**src/rtl/sevenseg_pkg.sv**
```systemverilog
// Shared types and constants for the multiplexed seven-segment scan controller.
package sevenseg_pkg;
   typedef enum logic [1:0] {S_OFF, S_DRIVE, S_GAP} scan_state_t;
   localparam logic [6:0] SEG_BLANK  = 7'h7F;
   localparam logic       AN_OFF_BIT = 1'b1;
endpackage

```
**src/rtl/sevenseg_scan_ctrl_if.sv**
```systemverilog
// Load handshake bundle. A word transfers on a rising edge where load_valid && load_ready;
// load_data is only meaningful while load_valid is high, and load_valid may stay high across words.
interface sevenseg_scan_ctrl_if #(
   parameter int NUM_DIGITS = 4,
   parameter int DIGIT_W    = 3
);
   logic                          load_valid;
   logic [NUM_DIGITS*DIGIT_W-1:0] load_data;
   logic                          load_ready;

   modport master (output load_valid, output load_data, input load_ready);
   modport slave  (input load_valid, input load_data, output load_ready);
endinterface

```
**src/rtl/sevenseg_decoder.sv**
```systemverilog
// Combinational hex-to-seven-segment decoder, active-low segments ordered {g,f,e,d,c,b,a}.
module sevenseg_decoder #(
   parameter int WIDTH = 4
) (
   input  logic [WIDTH-1:0] value,
   output logic [6:0]       seg
);
   logic [31:0] v;

   always_comb begin
      v = 32'(value);
      case (v)
         32'd0:   seg = 7'h40;
         32'd1:   seg = 7'h79;
         32'd2:   seg = 7'h24;
         32'd3:   seg = 7'h30;
         32'd4:   seg = 7'h19;
         32'd5:   seg = 7'h12;
         32'd6:   seg = 7'h02;
         32'd7:   seg = 7'h78;
         32'd8:   seg = 7'h00;
         32'd9:   seg = 7'h10;
         32'd10:  seg = 7'h08;
         32'd11:  seg = 7'h03;
         32'd12:  seg = 7'h46;
         32'd13:  seg = 7'h21;
         32'd14:  seg = 7'h06;
         32'd15:  seg = 7'h0E;
         // Values beyond hex show a lone middle bar.
         default: seg = 7'h3F;
      endcase
   end
endmodule

```
**src/rtl/sevenseg_scan_ctrl.sv**
```systemverilog
// Time-multiplexed scan of a common-anode display through one shared decoder, with
// frame-aligned updates of the displayed word so a new value never tears mid-frame.
module sevenseg_scan_ctrl
   import sevenseg_pkg::*;
#(
   parameter int NUM_DIGITS   = 4,
   parameter int DIGIT_W      = 3,
   parameter int DWELL_CYCLES = 100000,
   parameter int GAP_CYCLES   = 1000
) (
   input  logic                  clk,
   input  logic                  rst_n,
   input  logic                  enable,
   sevenseg_scan_ctrl_if.slave   bus,
   output logic [6:0]            seg_out,
   output logic [NUM_DIGITS-1:0] an_out,
   output logic                  frame_done,
   output scan_state_t           state_dbg
);
   localparam int CNT_MAX = (DWELL_CYCLES > GAP_CYCLES) ? DWELL_CYCLES : GAP_CYCLES;
   localparam int CNT_W   = (CNT_MAX > 1) ? $clog2(CNT_MAX) : 1;
   localparam int IDX_W   = (NUM_DIGITS > 1) ? $clog2(NUM_DIGITS) : 1;
   localparam int WORD_W  = NUM_DIGITS * DIGIT_W;
   localparam logic [CNT_W-1:0] DWELL_LAST = CNT_W'(DWELL_CYCLES - 1);
   localparam logic [CNT_W-1:0] GAP_LAST   = CNT_W'((GAP_CYCLES > 0) ? GAP_CYCLES - 1 : 0);
   localparam logic [IDX_W-1:0] IDX_LAST   = IDX_W'(NUM_DIGITS - 1);
   localparam logic [NUM_DIGITS-1:0] AN_ALL_OFF = {NUM_DIGITS{AN_OFF_BIT}};

   scan_state_t       state;
   logic [CNT_W-1:0]  cnt;
   logic [IDX_W-1:0]  idx;
   logic [WORD_W-1:0] shadow, pending;
   logic              pend_full, load_ready_q;

   logic              adv, wrap, copy, xfer;
   logic [IDX_W-1:0]  idx_nxt;
   logic [WORD_W-1:0] shadow_nxt;
   logic [DIGIT_W-1:0] digit_sel;
   logic [6:0]        seg_dec;
   logic [NUM_DIGITS-1:0] an_sel;

   // Decoder and anode select look at the idx/shadow that will be live after this edge,
   // so segments and anodes change together with the state register.
   always_comb begin
      adv = enable && (((state == S_DRIVE) && (cnt == DWELL_LAST) && (GAP_CYCLES == 0)) ||
                       ((state == S_GAP) && (cnt == GAP_LAST)));
      wrap = adv && (idx == IDX_LAST);
      if (!enable || state == S_OFF) idx_nxt = '0;
      else if (adv)                  idx_nxt = wrap ? '0 : idx + 1'b1;
      else                           idx_nxt = idx;
      copy       = pend_full && ((state == S_OFF) || wrap);
      xfer       = bus.load_valid && load_ready_q;
      shadow_nxt = copy ? pending : shadow;
      digit_sel  = shadow_nxt[32'(idx_nxt)*DIGIT_W +: DIGIT_W];
      an_sel     = ~(NUM_DIGITS'(1) << idx_nxt);
   end

   sevenseg_decoder #(.WIDTH(DIGIT_W)) u_dec (.value(digit_sel), .seg(seg_dec));

   assign bus.load_ready = load_ready_q;
   assign state_dbg      = state;

   always_ff @(posedge clk) begin
      if (!rst_n) begin
         state        <= S_OFF;
         idx          <= '0;
         cnt          <= '0;
         shadow       <= '0;
         pending      <= '0;
         pend_full    <= 1'b0;
         load_ready_q <= 1'b1;
         seg_out      <= SEG_BLANK;
         an_out       <= AN_ALL_OFF;
         frame_done   <= 1'b0;
      end else begin
         frame_done <= 1'b0;
         if (copy) begin
            shadow    <= pending;
            pend_full <= 1'b0;
         end
         if (xfer) begin
            pending   <= bus.load_data;
            pend_full <= 1'b1;
         end
         // Ready lags the pending slot emptying by one edge.
         load_ready_q <= xfer ? 1'b0 : !pend_full;
         if (!enable) begin
            state   <= S_OFF;
            idx     <= '0;
            cnt     <= '0;
            seg_out <= SEG_BLANK;
            an_out  <= AN_ALL_OFF;
         end else begin
            case (state)
               S_OFF: begin
                  state   <= S_DRIVE;
                  idx     <= '0;
                  cnt     <= '0;
                  seg_out <= seg_dec;
                  an_out  <= an_sel;
               end
               S_DRIVE: begin
                  if (cnt == DWELL_LAST) begin
                     cnt <= '0;
                     if (GAP_CYCLES > 0) begin
                        state   <= S_GAP;
                        seg_out <= SEG_BLANK;
                        an_out  <= AN_ALL_OFF;
                     end else begin
                        idx        <= idx_nxt;
                        frame_done <= wrap;
                        seg_out    <= seg_dec;
                        an_out     <= an_sel;
                     end
                  end else begin
                     cnt     <= cnt + 1'b1;
                     seg_out <= seg_dec;
                     an_out  <= an_sel;
                  end
               end
               S_GAP: begin
                  if (cnt == GAP_LAST) begin
                     state      <= S_DRIVE;
                     cnt        <= '0;
                     idx        <= idx_nxt;
                     frame_done <= wrap;
                     seg_out    <= seg_dec;
                     an_out     <= an_sel;
                  end else begin
                     cnt <= cnt + 1'b1;
                  end
               end
               default: state <= S_OFF;
            endcase
         end
      end
   end
endmodule

```
**src/flat_wrapper.sv**
```systemverilog
// flat-port wrapper written by rule: the top's interface ports become plain ports
module sevenseg_scan_ctrl_flat import sevenseg_pkg::*;
#(
   parameter int NUM_DIGITS   = 4,
   parameter int DIGIT_W      = 3,
   parameter int DWELL_CYCLES = 100000,
   parameter int GAP_CYCLES   = 1000
)
  (clk, rst_n, enable, seg_out, an_out, frame_done, state_dbg, bus_load_valid, bus_load_data, bus_load_ready);
  sevenseg_scan_ctrl_if #(.NUM_DIGITS(NUM_DIGITS), .DIGIT_W(DIGIT_W)) bus_i ();
  input  logic clk;
  input  logic rst_n;
  input  logic enable;
  output logic [6:0] seg_out;
  output logic [NUM_DIGITS-1:0] an_out;
  output logic frame_done;
  output scan_state_t state_dbg;
  input wire logic [$bits(bus_i.load_valid)-1:0] bus_load_valid;
  input wire logic [$bits(bus_i.load_data)-1:0] bus_load_data;
  output wire logic [$bits(bus_i.load_ready)-1:0] bus_load_ready;
  assign bus_i.load_valid = bus_load_valid;
  assign bus_i.load_data = bus_load_data;
  assign bus_load_ready = bus_i.load_ready;
  sevenseg_scan_ctrl #(.NUM_DIGITS(NUM_DIGITS), .DIGIT_W(DIGIT_W), .DWELL_CYCLES(DWELL_CYCLES), .GAP_CYCLES(GAP_CYCLES)) u_core (.clk(clk), .rst_n(rst_n), .enable(enable), .bus(bus_i), .seg_out(seg_out), .an_out(an_out), .frame_done(frame_done), .state_dbg(state_dbg));
endmodule
```
**config.mk**
```make
export PLATFORM = ihp-sg13g2
export DESIGN_NAME = sevenseg_scan_ctrl_flat
export DESIGN_NICKNAME = d
export VERILOG_FILES = /design/src/rtl/sevenseg_pkg.sv /design/src/rtl/sevenseg_scan_ctrl_if.sv /design/src/rtl/sevenseg_decoder.sv /design/src/rtl/sevenseg_scan_ctrl.sv /design/src/flat_wrapper.sv
export SDC_FILE = /design/constraint.sdc
export NUM_CORES = 1
export LEC_CHECK = 0
export CAP_MARGIN = 25
export CORE_ASPECT_RATIO = 0.75
export CORE_MARGIN = 22
export CORE_UTILIZATION = 56
export CTS_CLUSTER_DIAMETER = 150
export DETAILED_ROUTE_END_ITERATION = 12
export DONT_BUFFER_PORTS = 1
export PLACE_DENSITY = 0.77
export SLEW_MARGIN = 20
export SYNTH_ARGS = -nofsm -noshare
export SYNTH_HDL_FRONTEND = slang
export SYNTH_SLANG_ARGS = --single-unit
```
**constraint.sdc**
```tcl
create_clock -name clk -period 2 [get_ports clk]
set_clock_uncertainty 0.2 [all_clocks]
set_input_delay 0.2 -clock clk [delete_from_list [all_inputs] [get_ports clk]]
set_output_delay 0.2 -clock clk [all_outputs]
set_load 0.1 [all_outputs]
```
==> impl_results.md, run 1 <==
- Status: complete, but fails checks
- Failing checks: max-fanout violations, negative setup slack
- Via/cell ratio: 5.78
- CP Class: reg -> reg
- Clock power frac: a little over a third
- Largest net degree at the start of global routing: 28
- # clock sinks: 59
- Skew-Pair Late Insertion Delay: 0.34 ns
- Total grt overflow: 0
- Buf+Inv Stages, Crit Path: 7
- Die area: 0.0211 mm²
- First-pass GRT wire length: 17900 µm
- Crit path cell chain: inv_2 > nor4_2 > buf_2 > nand4_1 > buf_2 > a21oi_2 > buf_2 > buf_8 > mux2_2 > inv_2 > mux4_1 > buf_1 > nand2_2 > o21ai_1
- Most frequent cells in the layout: buf_1 (77), tiehi (59), dfrbpq_1 (56)
- CTS clk-pin slew, worst paths: 0.03 ns
- RePlAce Congestion: 0.511
- Mean post-synth cell area: 17.8 µm²
- I/O pins: 31
- Total global-route track usage: 7.52%
- Logic pwr share: 5.3%
- Max-cap violations: 0
- Reg-to-reg critical path startpoint: u_core.cnt[8]$_SDFFE_PN0P_
- Final setup viols: 7
- GR Util Metal2: 18.2%
- Sw frac: 17.3%
- DRC: 0
- Area share of and/or/nand/nor cells after synthesis: 20.3%
- CTS tree: built
- Startpoint types: flip-flop
- Total negative slack: -0.404 ns
- Chip Width: 161 µm
- Final number of hold-violating endpoints: 0
- Req. time, crit path: 2.01 ns
- Tcrit/Tclk final: 104%
- HP Class: in -> reg
- Worst Hold Launch: enable
- Tapcell count: 0
- Metal3 Use GR: 12.4%
- Final Core Density: roughly three quarters
- Main combinational cell family by area after synthesis: simple AND/OR/NAND/NOR gates
- Sequential power share: 58.6%
- CP Launch Point: u_core.cnt[8]$_SDFFE_PN0P_
- Slowest cell on crit path: mux4_1
- Post-synthesis mux area share: 11.4%
- Clock Tree Buf Depth: 2
- Power Density: 382 mW/mm²
- Compound-Gate Fraction of Synth Area: 9.45%
- CP endpoint kind: flip-flop
- Core area: 0.00966 mm²
- Synth Flop Type: dfrbpq_1
- Routed WL: 11500 µm
- Biggest cell delay along the critical path: 0.23 ns
- Pleak: 0.192 µW
- Vias: 2824
- Filler cells: a little under 400
- Ys Warns: 1
- Crit-path max FO: 5
- Slew @ Worst Pin: 0.570 ns
- Achievable Freq: 0.482 GHz
- Max-fanout violation count: 1
- Final HPWL DP: 7910 µm
- Area grow syn2layout: 29.6%
- Starting Density: 59.0%
- Antenna cells: 0
- Final WS setup: -0.0766 ns
- Ratio of cells with drive above 1 in the final layout: between 10% and 20%
- Syn Inst Count: 321
- Distinct cells, synth: 32
- Internal power: 2340 µW
- CTS root buf: buf_4
- Vias in the first global route: 2786
- RSZ-0062 raised after global routing: yes
- Initial antenna violation count: 0
- FF+latch count, synth: 59
- Xor-xnor portion of the synthesized cell area: 2.80%
- Slew HR: 77.3%
- Seq/Total Area, Yosys: 50.7%
- CTS buffer count: 17
- Grt Metal4 use: 0.151%
- Maximum vdd drop: 0.00424 V
- Net Sw Power: 489 µW
- Cell Rows: 22
- Fin Hold WS: 0.0640 ns
- Most frequent CP cell: buf_2
- H-Tree Depth: 4
- Detailed Routing Iterations Pass 1: 5
- Slew Limit Fails: 0
- Post-route ant nets: 0
- Die Ht: 131 µm
- Global routing's busiest layer: Metal2
- Detailed-route wire length per cell: 23.5 µm
- Initial DRC count: 277
- CP delay by family, top: buffers and inverters
- Crit path time final: 2.08 ns
- Final net count: around 490
- Commonest non-fill, non-tap cell in the layout: buf_1
- Crit path arrival time: 2.08 ns
- Cell Area, Synth: 0.00570 mm²
- # port buffers: 0
-- synthesized netlist by cell type (5+ instances only) --
master    number  share of area [%]
nand2_1       23                2.9
a22oi_1        5               0.95
nand3_1       11                1.7
xor2_1         6                1.5
o21ai_1       22                3.5
a221oi_1       5                1.3
nor2_1        30                3.8
inv_1         22                2.1
a21oi_1       16                2.5
and2_1        29                4.6
mux4_1         5                3.3
dfrbpq_1      59                 51
mux2_1        12                3.8
nand2b_1       5               0.80
buf_1          8                1.0
nand4_1        6                1.1
mux2_2        12                4.2
xnor2_1        5                1.3
nor3_1        10                1.6
-- logic make-up after synthesis --
family / Yosys count
other: 1
and+or+nand+nor: 130
muxes: 29
xor gates and xnor gates: 11
AOI/OAI and AO/OA: 53
DFF: 59
buffers and inverters: 38
-- worst min-delay path: cells and delay by family --
family / cells / cell delay (ns)
buffers and inverters: 2 / 0.16
AO/OA/AOI/OAI: 2 / 0.16
AND/OR/NAND/NOR: 1 / 0.04
-- metal layers --
metal	vias up	wire length (µm)
Metal3	140	5150
Metal5	-	46
Metal4	10	693
Metal2	1246	5590
Metal1	1428	-
-- what timing repair did --
| item | in CTS | in global routing |
|---|---|---|
| pin swaps | 4 | 10 |
| setup endpoints to repair | 7 | 9 |
| gates resized for setup | 3 | 12 |
| hold buffers | 15 | 0 |
| setup buffers | 8 | 10 |
| hold endpoints to repair | 35 | 0 |
-- metrics by stage --
stage	setup WS [ns]	std cells	area [µm²]	total power, µW
5_1_grt	-0.202	489	7390	2910
3_3_place_gp	-0.0983	422	6410	1780
6_report	-0.0766	489	7390	2830
4_1_cts	-0.0273	475	7220	2830
3_5_place_dp	-0.146	422	6410	1780
2_1_floorplan	0.00599	379	6130	1760
-- flip-flops by register name (all words and copies together), names as in the netlist --
| signal | flops |
|---|---|
| u_core.an_out | 4 |
| u_core.idx | 2 |
| u_core.pend_full | 1 |
| u_core.pending | 12 |
| u_core.cnt | 17 |
| u_core.seg_out | 7 |
| u_core.frame_done | 1 |
| u_core.state_dbg | 2 |
| u_core.shadow | 12 |
| u_core.bus.load_ready | 1 |
-- path summary, 6_finish.rpt --
| path | cells after the start | slack [ns] | end |
|---|---|---|---|
| worst max register to register | 14 | -0.08 | u_core.seg_out[0]$_SDFFE_PN1P_ |
| worst min register to register | 1 | 0.12 | u_core.bus.load_ready$_SDFF_PN1_ |
| worst min-delay path | 5 | 0.06 | u_core.idx[1]$_SDFFE_PN0P_ |
| worst max-delay path | 14 | -0.08 | u_core.seg_out[0]$_SDFFE_PN1P_ |
-- power by group through the flow --
| stage | sequential [µW] | combinational (µW) | clock [µW] |
|---|---|---|---|
| after floorplan | 1670 | 87.5 | 0 |
| after global placement | 1670 | 108 | 0 |
| after detailed placement | 1670 | 112 | 0 |
| after CTS | 1660 | 137 | 1030 |
| after global routing | 1660 | 161 | 1090 |
| final | 1650 | 149 | 1020 |
-- area by class of cell --
class / instances / area (µm²) / share of cell area, %
Inverter: 25 / 143 / 1.94
Sequential cell: 59 / 2900 / 39.2
Timing Repair Buffer: 93 / 885 / 12.0
Multi-Input combinational cell: 223 / 2560 / 34.6
Tie cell: 59 / 428 / 5.79
Clock inverter: 5 / 27.2 / 0.368
Clock buffer: 25 / 450 / 6.09
(Power assumes the default switching activity.)
==> inputs of run 2 (changes only) <==
--- a/config.mk
+++ b/config.mk
@@ -12,6 +12,7 @@
 export CTS_CLUSTER_DIAMETER = 150
 export DETAILED_ROUTE_END_ITERATION = 12
 export DONT_BUFFER_PORTS = 1
+export HOLD_SLACK_MARGIN = 0.08
 export PLACE_DENSITY = 0.77
 export SLEW_MARGIN = 20
 export SYNTH_ARGS = -nofsm -noshare
==> impl_results.md, run 2 (synthesis results as in run 1) <==
- Biggest cell delay along the critical path: 0.20 ns
- CTS tree: built
- Die Ht: 131 µm
- Metal3 Use GR: about an eighth
- Vias in the first global route: 2786
- DRC: 0
- Area grow syn2layout: 29.7%
- Crit-path max FO: 5
- I/O pins: 31
- Total power draw: 2830 µW
- Fin Hold WS: ~0.12 ns
- Max-fanout violation count: 1
- Slowest cell on crit path: mux2_2
- Clock Tree Buf Depth: 2
- Initial antenna violation count: 0
- Achievable Freq: 0.477 GHz
- Global routing's busiest layer: Metal2
- Max-cap violations: 0
- First-pass GRT wire length: ~18000 µm
- H-Tree Depth: 4
- Grt Metal4 use: less than 1%
- Max reg flops: 17
- Biggest regs: u_core.cnt x17, u_core.pending x12, u_core.shadow x12
- Starting Density: 59.0%
- Crit path cell chain: and3_1 > and4_1 > nand4_1 > buf_2 > a21oi_2 > buf_2 > buf_8 > mux2_2 > inv_2 > mux4_1 > buf_2 > xnor2_1 > a221oi_1
- Antenna cells: 0
- Logic pwr share: 5.4%
- Clock power frac: between 30% and 40%
- Status: complete, but fails checks
- Final net count: 495
- CP Class: reg -> reg
- Tapcell count: 0
- HP Class: reg -> reg
- Cell Rows: 22
- RSZ-0062 raised after global routing: yes
- Crit path time final: 2.10 ns
- Post-route ant nets: 0
- Vias: 2811
- Final setup viols: 7
- Req. time, crit path: 1.99 ns
- GR Util Metal2: a little under a fifth
- Most frequent cells in the layout: buf_1 (74), tiehi (59), dfrbpq_1 (56)
- CTS clk-pin slew, worst paths: 0.03 ns
- Die area: around 0.021 mm²
- Initial DRC count: 251
- Final number of hold-violating endpoints: 0
- Internal power: between 2000 and 2500 µW
- Tcrit/Tclk final: 105%
- Final Core Density: 76.6%
- Slew @ Worst Pin: 0.578 ns
- Routed WL: around 11000 µm
- Net Sw Power: 491 µW
- RePlAce Congestion: 0.511
- Skew-Pair Late Insertion Delay: 0.34 ns
- Detailed Routing Iterations Pass 1: 4
- Via/cell ratio: 5.74
- CTS root buf: buf_4
- Failing checks: max-fanout violations, negative setup slack
- Total grt overflow: 0
- Maximum vdd drop: 0.00418 V
- Slew HR: 77.0%
- Slew Limit Fails: 0
- Dpl cell area: around 0.0064 mm²
- # port buffers: 0
- Commonest non-fill, non-tap cell in the layout: buf_1
- Dpl ws: -0.146 ns
- Crit path arrival time: 2.09 ns
- Sw frac: 17.4%
- Largest net degree at the start of global routing: 28
- Most frequent CP cell: buf_2
- Final WS setup: -0.0976 ns
- Pleak: 0.193 µW
- Final HPWL DP: 7910 µm
- Detailed-route wire length per cell: 23.4 µm
- Largest reg by FF count: u_core.cnt
- Ratio of cells with drive above 1 in the final layout: 11.6%
- CTS buffer count: 17
- Total global-route track usage: between 7 and 8%
- Power Density: 383 mW/mm²
- Startpoint types: flip-flop
- Sequential power share: 58.5%
- # clock sinks: 59
- Core area: slightly below 0.01 mm²
- Final instance area: 0.00740 mm²
- CP endpoint kind: flip-flop
- Chip Width: 161 µm
[run 2: changes by cell type in the layout (fill, tap and decap cells not counted), sizes merged]
cell,before,now
dlygate4sd3,15,17
buf,103,102
[run 2: power by group through the flow]
stage | clock, µW | sequential (µW) | combinational (µW)
final | 1020 | 1650 | 153
after global routing | 1090 | 1660 | 164
after CTS | 1030 | 1660 | 140
after detailed placement | 0 | 1670 | 112
after global placement | 0 | 1670 | 108
after floorplan | 0 | 1670 | 87.5
[run 2: worst paths after layout]
check / slack (ns) / startpoint / depth (start not counted) / end
max: -0.1 / u_core.cnt[1]$_SDFFE_PN0P_ / 13 / u_core.seg_out[3]$_SDFFE_PN1P_
min: 0.12 / u_core.pend_full$_SDFFE_PN0P_ / 1 / u_core.bus.load_ready$_SDFF_PN1_
min reg2reg: 0.12 / u_core.pend_full$_SDFFE_PN0P_ / 1 / u_core.bus.load_ready$_SDFF_PN1_
max reg2reg: -0.1 / u_core.cnt[1]$_SDFFE_PN0P_ / 13 / u_core.seg_out[3]$_SDFFE_PN1P_
[run 2: per-stage QoR]
stage	instances	TNS (ns)
after floorplan	379	0
after global placement	422	-0.485
after detailed placement	422	-0.763
after CTS	476	-0.0575
after global routing	490	-1.24
final	490	-0.401
[run 2: critical path: cells and delay by family (launching register included)]
kind            cells  cell delay [ns]
simple gates        3             0.43
flops               1             0.18
compound gates      2             0.26
xor+xnor            1             0.09
buf+inv             5             0.43
mux                 2             0.36
[run 2: repair_timing]
item | in CTS | in global routing
hold buffers | 16 | 1
setup buffers | 8 | 9
pin swaps | 4 | 8
endpoints found under the hold margin | 49 | 1
setup endpoints to repair | 7 | 9
resized for setup | 3 | 9
[run 2: metal layers]
layer / vias to the layer above / share of wire, % / wire [µm]
Metal1: 1433 / - / -
Metal4: 6 / 5.2 / 591
Metal3: 109 / 45 / 5150
Metal2: 1263 / 49 / 5630
Metal5: - / 0.60 / 69
[run 2: cell type report]
type / instances / area (µm²)
Clock buffer: 25 / 450
Clock inverter: 5 / 27.2
Fill cell: 389 / 2260
Inverter: 25 / 143
Multi-Input combinational cell: 223 / 2550
Sequential cell: 59 / 2900
Tie cell: 59 / 428
Timing Repair Buffer: 94 / 905
==> inputs of run 3 (changes only) <==
--- a/config.mk
+++ b/config.mk
@@ -13,7 +13,7 @@
 export DETAILED_ROUTE_END_ITERATION = 12
 export DONT_BUFFER_PORTS = 1
 export HOLD_SLACK_MARGIN = 0.08
-export PLACE_DENSITY = 0.77
+export PLACE_DENSITY = 0.78
 export SLEW_MARGIN = 20
 export SYNTH_ARGS = -nofsm -noshare
 export SYNTH_HDL_FRONTEND = slang
==> constraint.sdc (replaced) <==
create_clock -name clk -period 2 [get_ports clk]
set_clock_uncertainty 0.2 [all_clocks]
set_input_delay 0.1 -clock clk [delete_from_list [all_inputs] [get_ports clk]]
set_output_delay 0.1 -clock clk [all_outputs]
set_load 0.1 [all_outputs]
==> impl_results.md, run 3 (synthesis results as in run 1) <==
- Via/cell ratio: 5.72
- Startpoint types: flip-flop
- Cell Rows: 22
- Req. time, crit path: roughly 2 ns
- Power Density: 380 mW/mm²
- Internal power: roughly 2300 µW
- Most frequent cells in the layout: buf_1 (72), tiehi (59), dfrbpq_1 (55)
- RSZ-0062 raised after global routing: yes
- I/O pins: 31
- Starting Density: 59.0%
- Crit path time final: 2.10 ns
- Net Sw Power: 488 µW
- Tcrit/Tclk final: 105%
- Vias in the first global route: 2845
- CTS root buf: buf_4
- Commonest non-fill, non-tap cell in the layout: buf_1
- Clock power frac: 35.9%
- Fin Hold WS: 0.148 ns
- Sw frac: 17.2%
- Skew-Pair Late Insertion Delay: 0.33 ns
- Final number of hold-violating endpoints: 0
- Slowest cell on crit path: mux4_1
- H-Tree Depth: 4
- Logic pwr share: roughly 5.5%
- Status: complete, but fails checks
- Max-fanout violation count: 1
- Total power draw: 2830 µW
- Final HPWL DP: just over 8000 µm
- # port buffers: 0
- Initial antenna violation count: 0
- CP delay by family, top: simple AND/OR/NAND/NOR gates
- Total grt overflow: 0
- Die Ht: 131 µm
- Buf+Inv Stages, Crit Path: 3
- Clock Tree Buf Depth: 2
- HP Class: in -> reg
- CTS tree: built
- Largest reg by FF count: u_core.cnt
- Die area: about 0.021 mm²
- Initial DRC count: 203
- Largest net degree at the start of global routing: 28
- Crit-path max FO: 6
- Crit path arrival time: 2.09 ns
- Dpl ws: -0.0317 ns
- Max reg flops: 17
- Vias: approximately 2.8k
- Max-cap violations: 0
- Final net count: about 500
- Tapcell count: 0
- Achievable Freq: between 0.4 and 0.5 GHz
- Area grow syn2layout: 30.6%
- Crit path cell chain: nand2b_1 > nor4_2 > nand4_1 > buf_1 > a21oi_2 > buf_8 > mux2_2 > mux4_1 > buf_4 > xnor2_1 > a221oi_1
- DRC: 0
- Detailed-route wire length per cell: 23.8 µm
- Maximum vdd drop: 0.00472 V
- CP endpoint kind: flip-flop
- Total global-route track usage: under 10%
- Routed WL: between 10000 and 15000 µm
- Final setup viols: 8
- Slew HR: 77.1%
- RePlAce Congestion: approximately 0.51
- Post-route ant nets: 0
- Biggest regs: u_core.cnt x17, u_core.pending x12, u_core.shadow x12
- First-pass GRT wire length: between 15000 and 20000 µm
- Detailed Routing Iterations Pass 1: 4
- Sequential power share: 58.6%
- Core area: between 0.009 and 0.01 mm²
- # clock sinks: 59
- CTS clk-pin slew, worst paths: 0.03 ns
- Chip Width: 161 µm
- Slew Limit Fails: 0
- Pleak: 0.194 µW
- Antenna cells: 0
- Biggest cell delay along the critical path: 0.23 ns
- Ratio of cells with drive above 1 in the final layout: 12.6%
- Final WS setup: -0.103 ns
- Failing checks: max-fanout violations, negative setup slack
- Slew @ Worst Pin: 0.574 ns
- CTS buffer count: 17
- CP Class: reg -> reg
[run 3: final timing paths]
kind / end / slack, ns / start / cells past startpoint
worst max-delay path: u_core.seg_out[3]$_SDFFE_PN1P_ / -0.10 / u_core.cnt[14]$_SDFFE_PN0P_ / 11
worst min-delay path: u_core.pending[11]$_SDFFE_PN0P_ / 0.15 / bus_load_data[11] / 3
worst max register to register: u_core.seg_out[3]$_SDFFE_PN1P_ / -0.10 / u_core.cnt[14]$_SDFFE_PN0P_ / 11
worst min register to register: u_core.bus.load_ready$_SDFF_PN1_ / 0.17 / u_core.pend_full$_SDFFE_PN0P_ / 1
[run 3: power by group through the flow]
stage          combinational [µW]  clock [µW]  sequential (µW)
6_report                      157        1020             1660
5_1_grt                       168        1090             1660
4_1_cts                       146        1030             1660
3_5_place_dp                  112           0             1670
3_3_place_gp                  109           0             1670
2_1_floorplan                87.5           0             1670
[run 3: area by class of cell]
type / count / area, µm²
Timing Repair Buffer: 98 / 958
Multi-Input combinational cell: 223 / 2550
Sequential cell: 59 / 2900
Tie cell: 59 / 428
Inverter: 25 / 142
Clock inverter: 5 / 27.2
Clock buffer: 25 / 450
Fill cell: 367 / 2210
[run 3: timing repair]
action / 4_1_cts / 5_1_grt
cloned: 0 / 0
gates resized for setup: 5 / 11
endpoints found under the hold margin: 56 / 0
setup endpoints to repair: 7 / 13
hold buffers: 20 / 0
setup buffers: 16 / 5
pin swaps: 6 / 5
[run 3: routing by layer]
metal | up-vias | GRT usage (%) | wire length [µm]
Metal3 | 98 | 12.6 | 5280
Metal4 | 4 | 0.0215 | 476
Metal5 | - | 0 | 34
Metal2 | 1281 | 18.4 | 5980
Metal1 | 1441 | - | -
[run 3: stage by stage]
step / utilization [%] / setup TNS, ns / area (µm²) / cells
global route: 77.1 / -1.29 / 7450 / 494
detailed placement: 66.3 / -0.0925 / 6410 / 419
finish: 77.1 / -0.577 / 7450 / 494
floorplan: - / 0 / 6130 / 379
CTS: 76.1 / -0.0489 / 7350 / 485
global placement: 66.3 / 0 / 6410 / 419
[run 3: worst reg2reg max path, stage by stage (launching register included)]
cell	delay (ns)
dfrbpq_1	0.17
nand2b_1	0.11
nor4_2	0.21
nand4_1	0.18
buf_1	0.11
a21oi_2	0.10
buf_8	0.11
mux2_2	0.19
mux4_1	0.23
buf_4	0.10
xnor2_1	0.09
a221oi_1	0.16
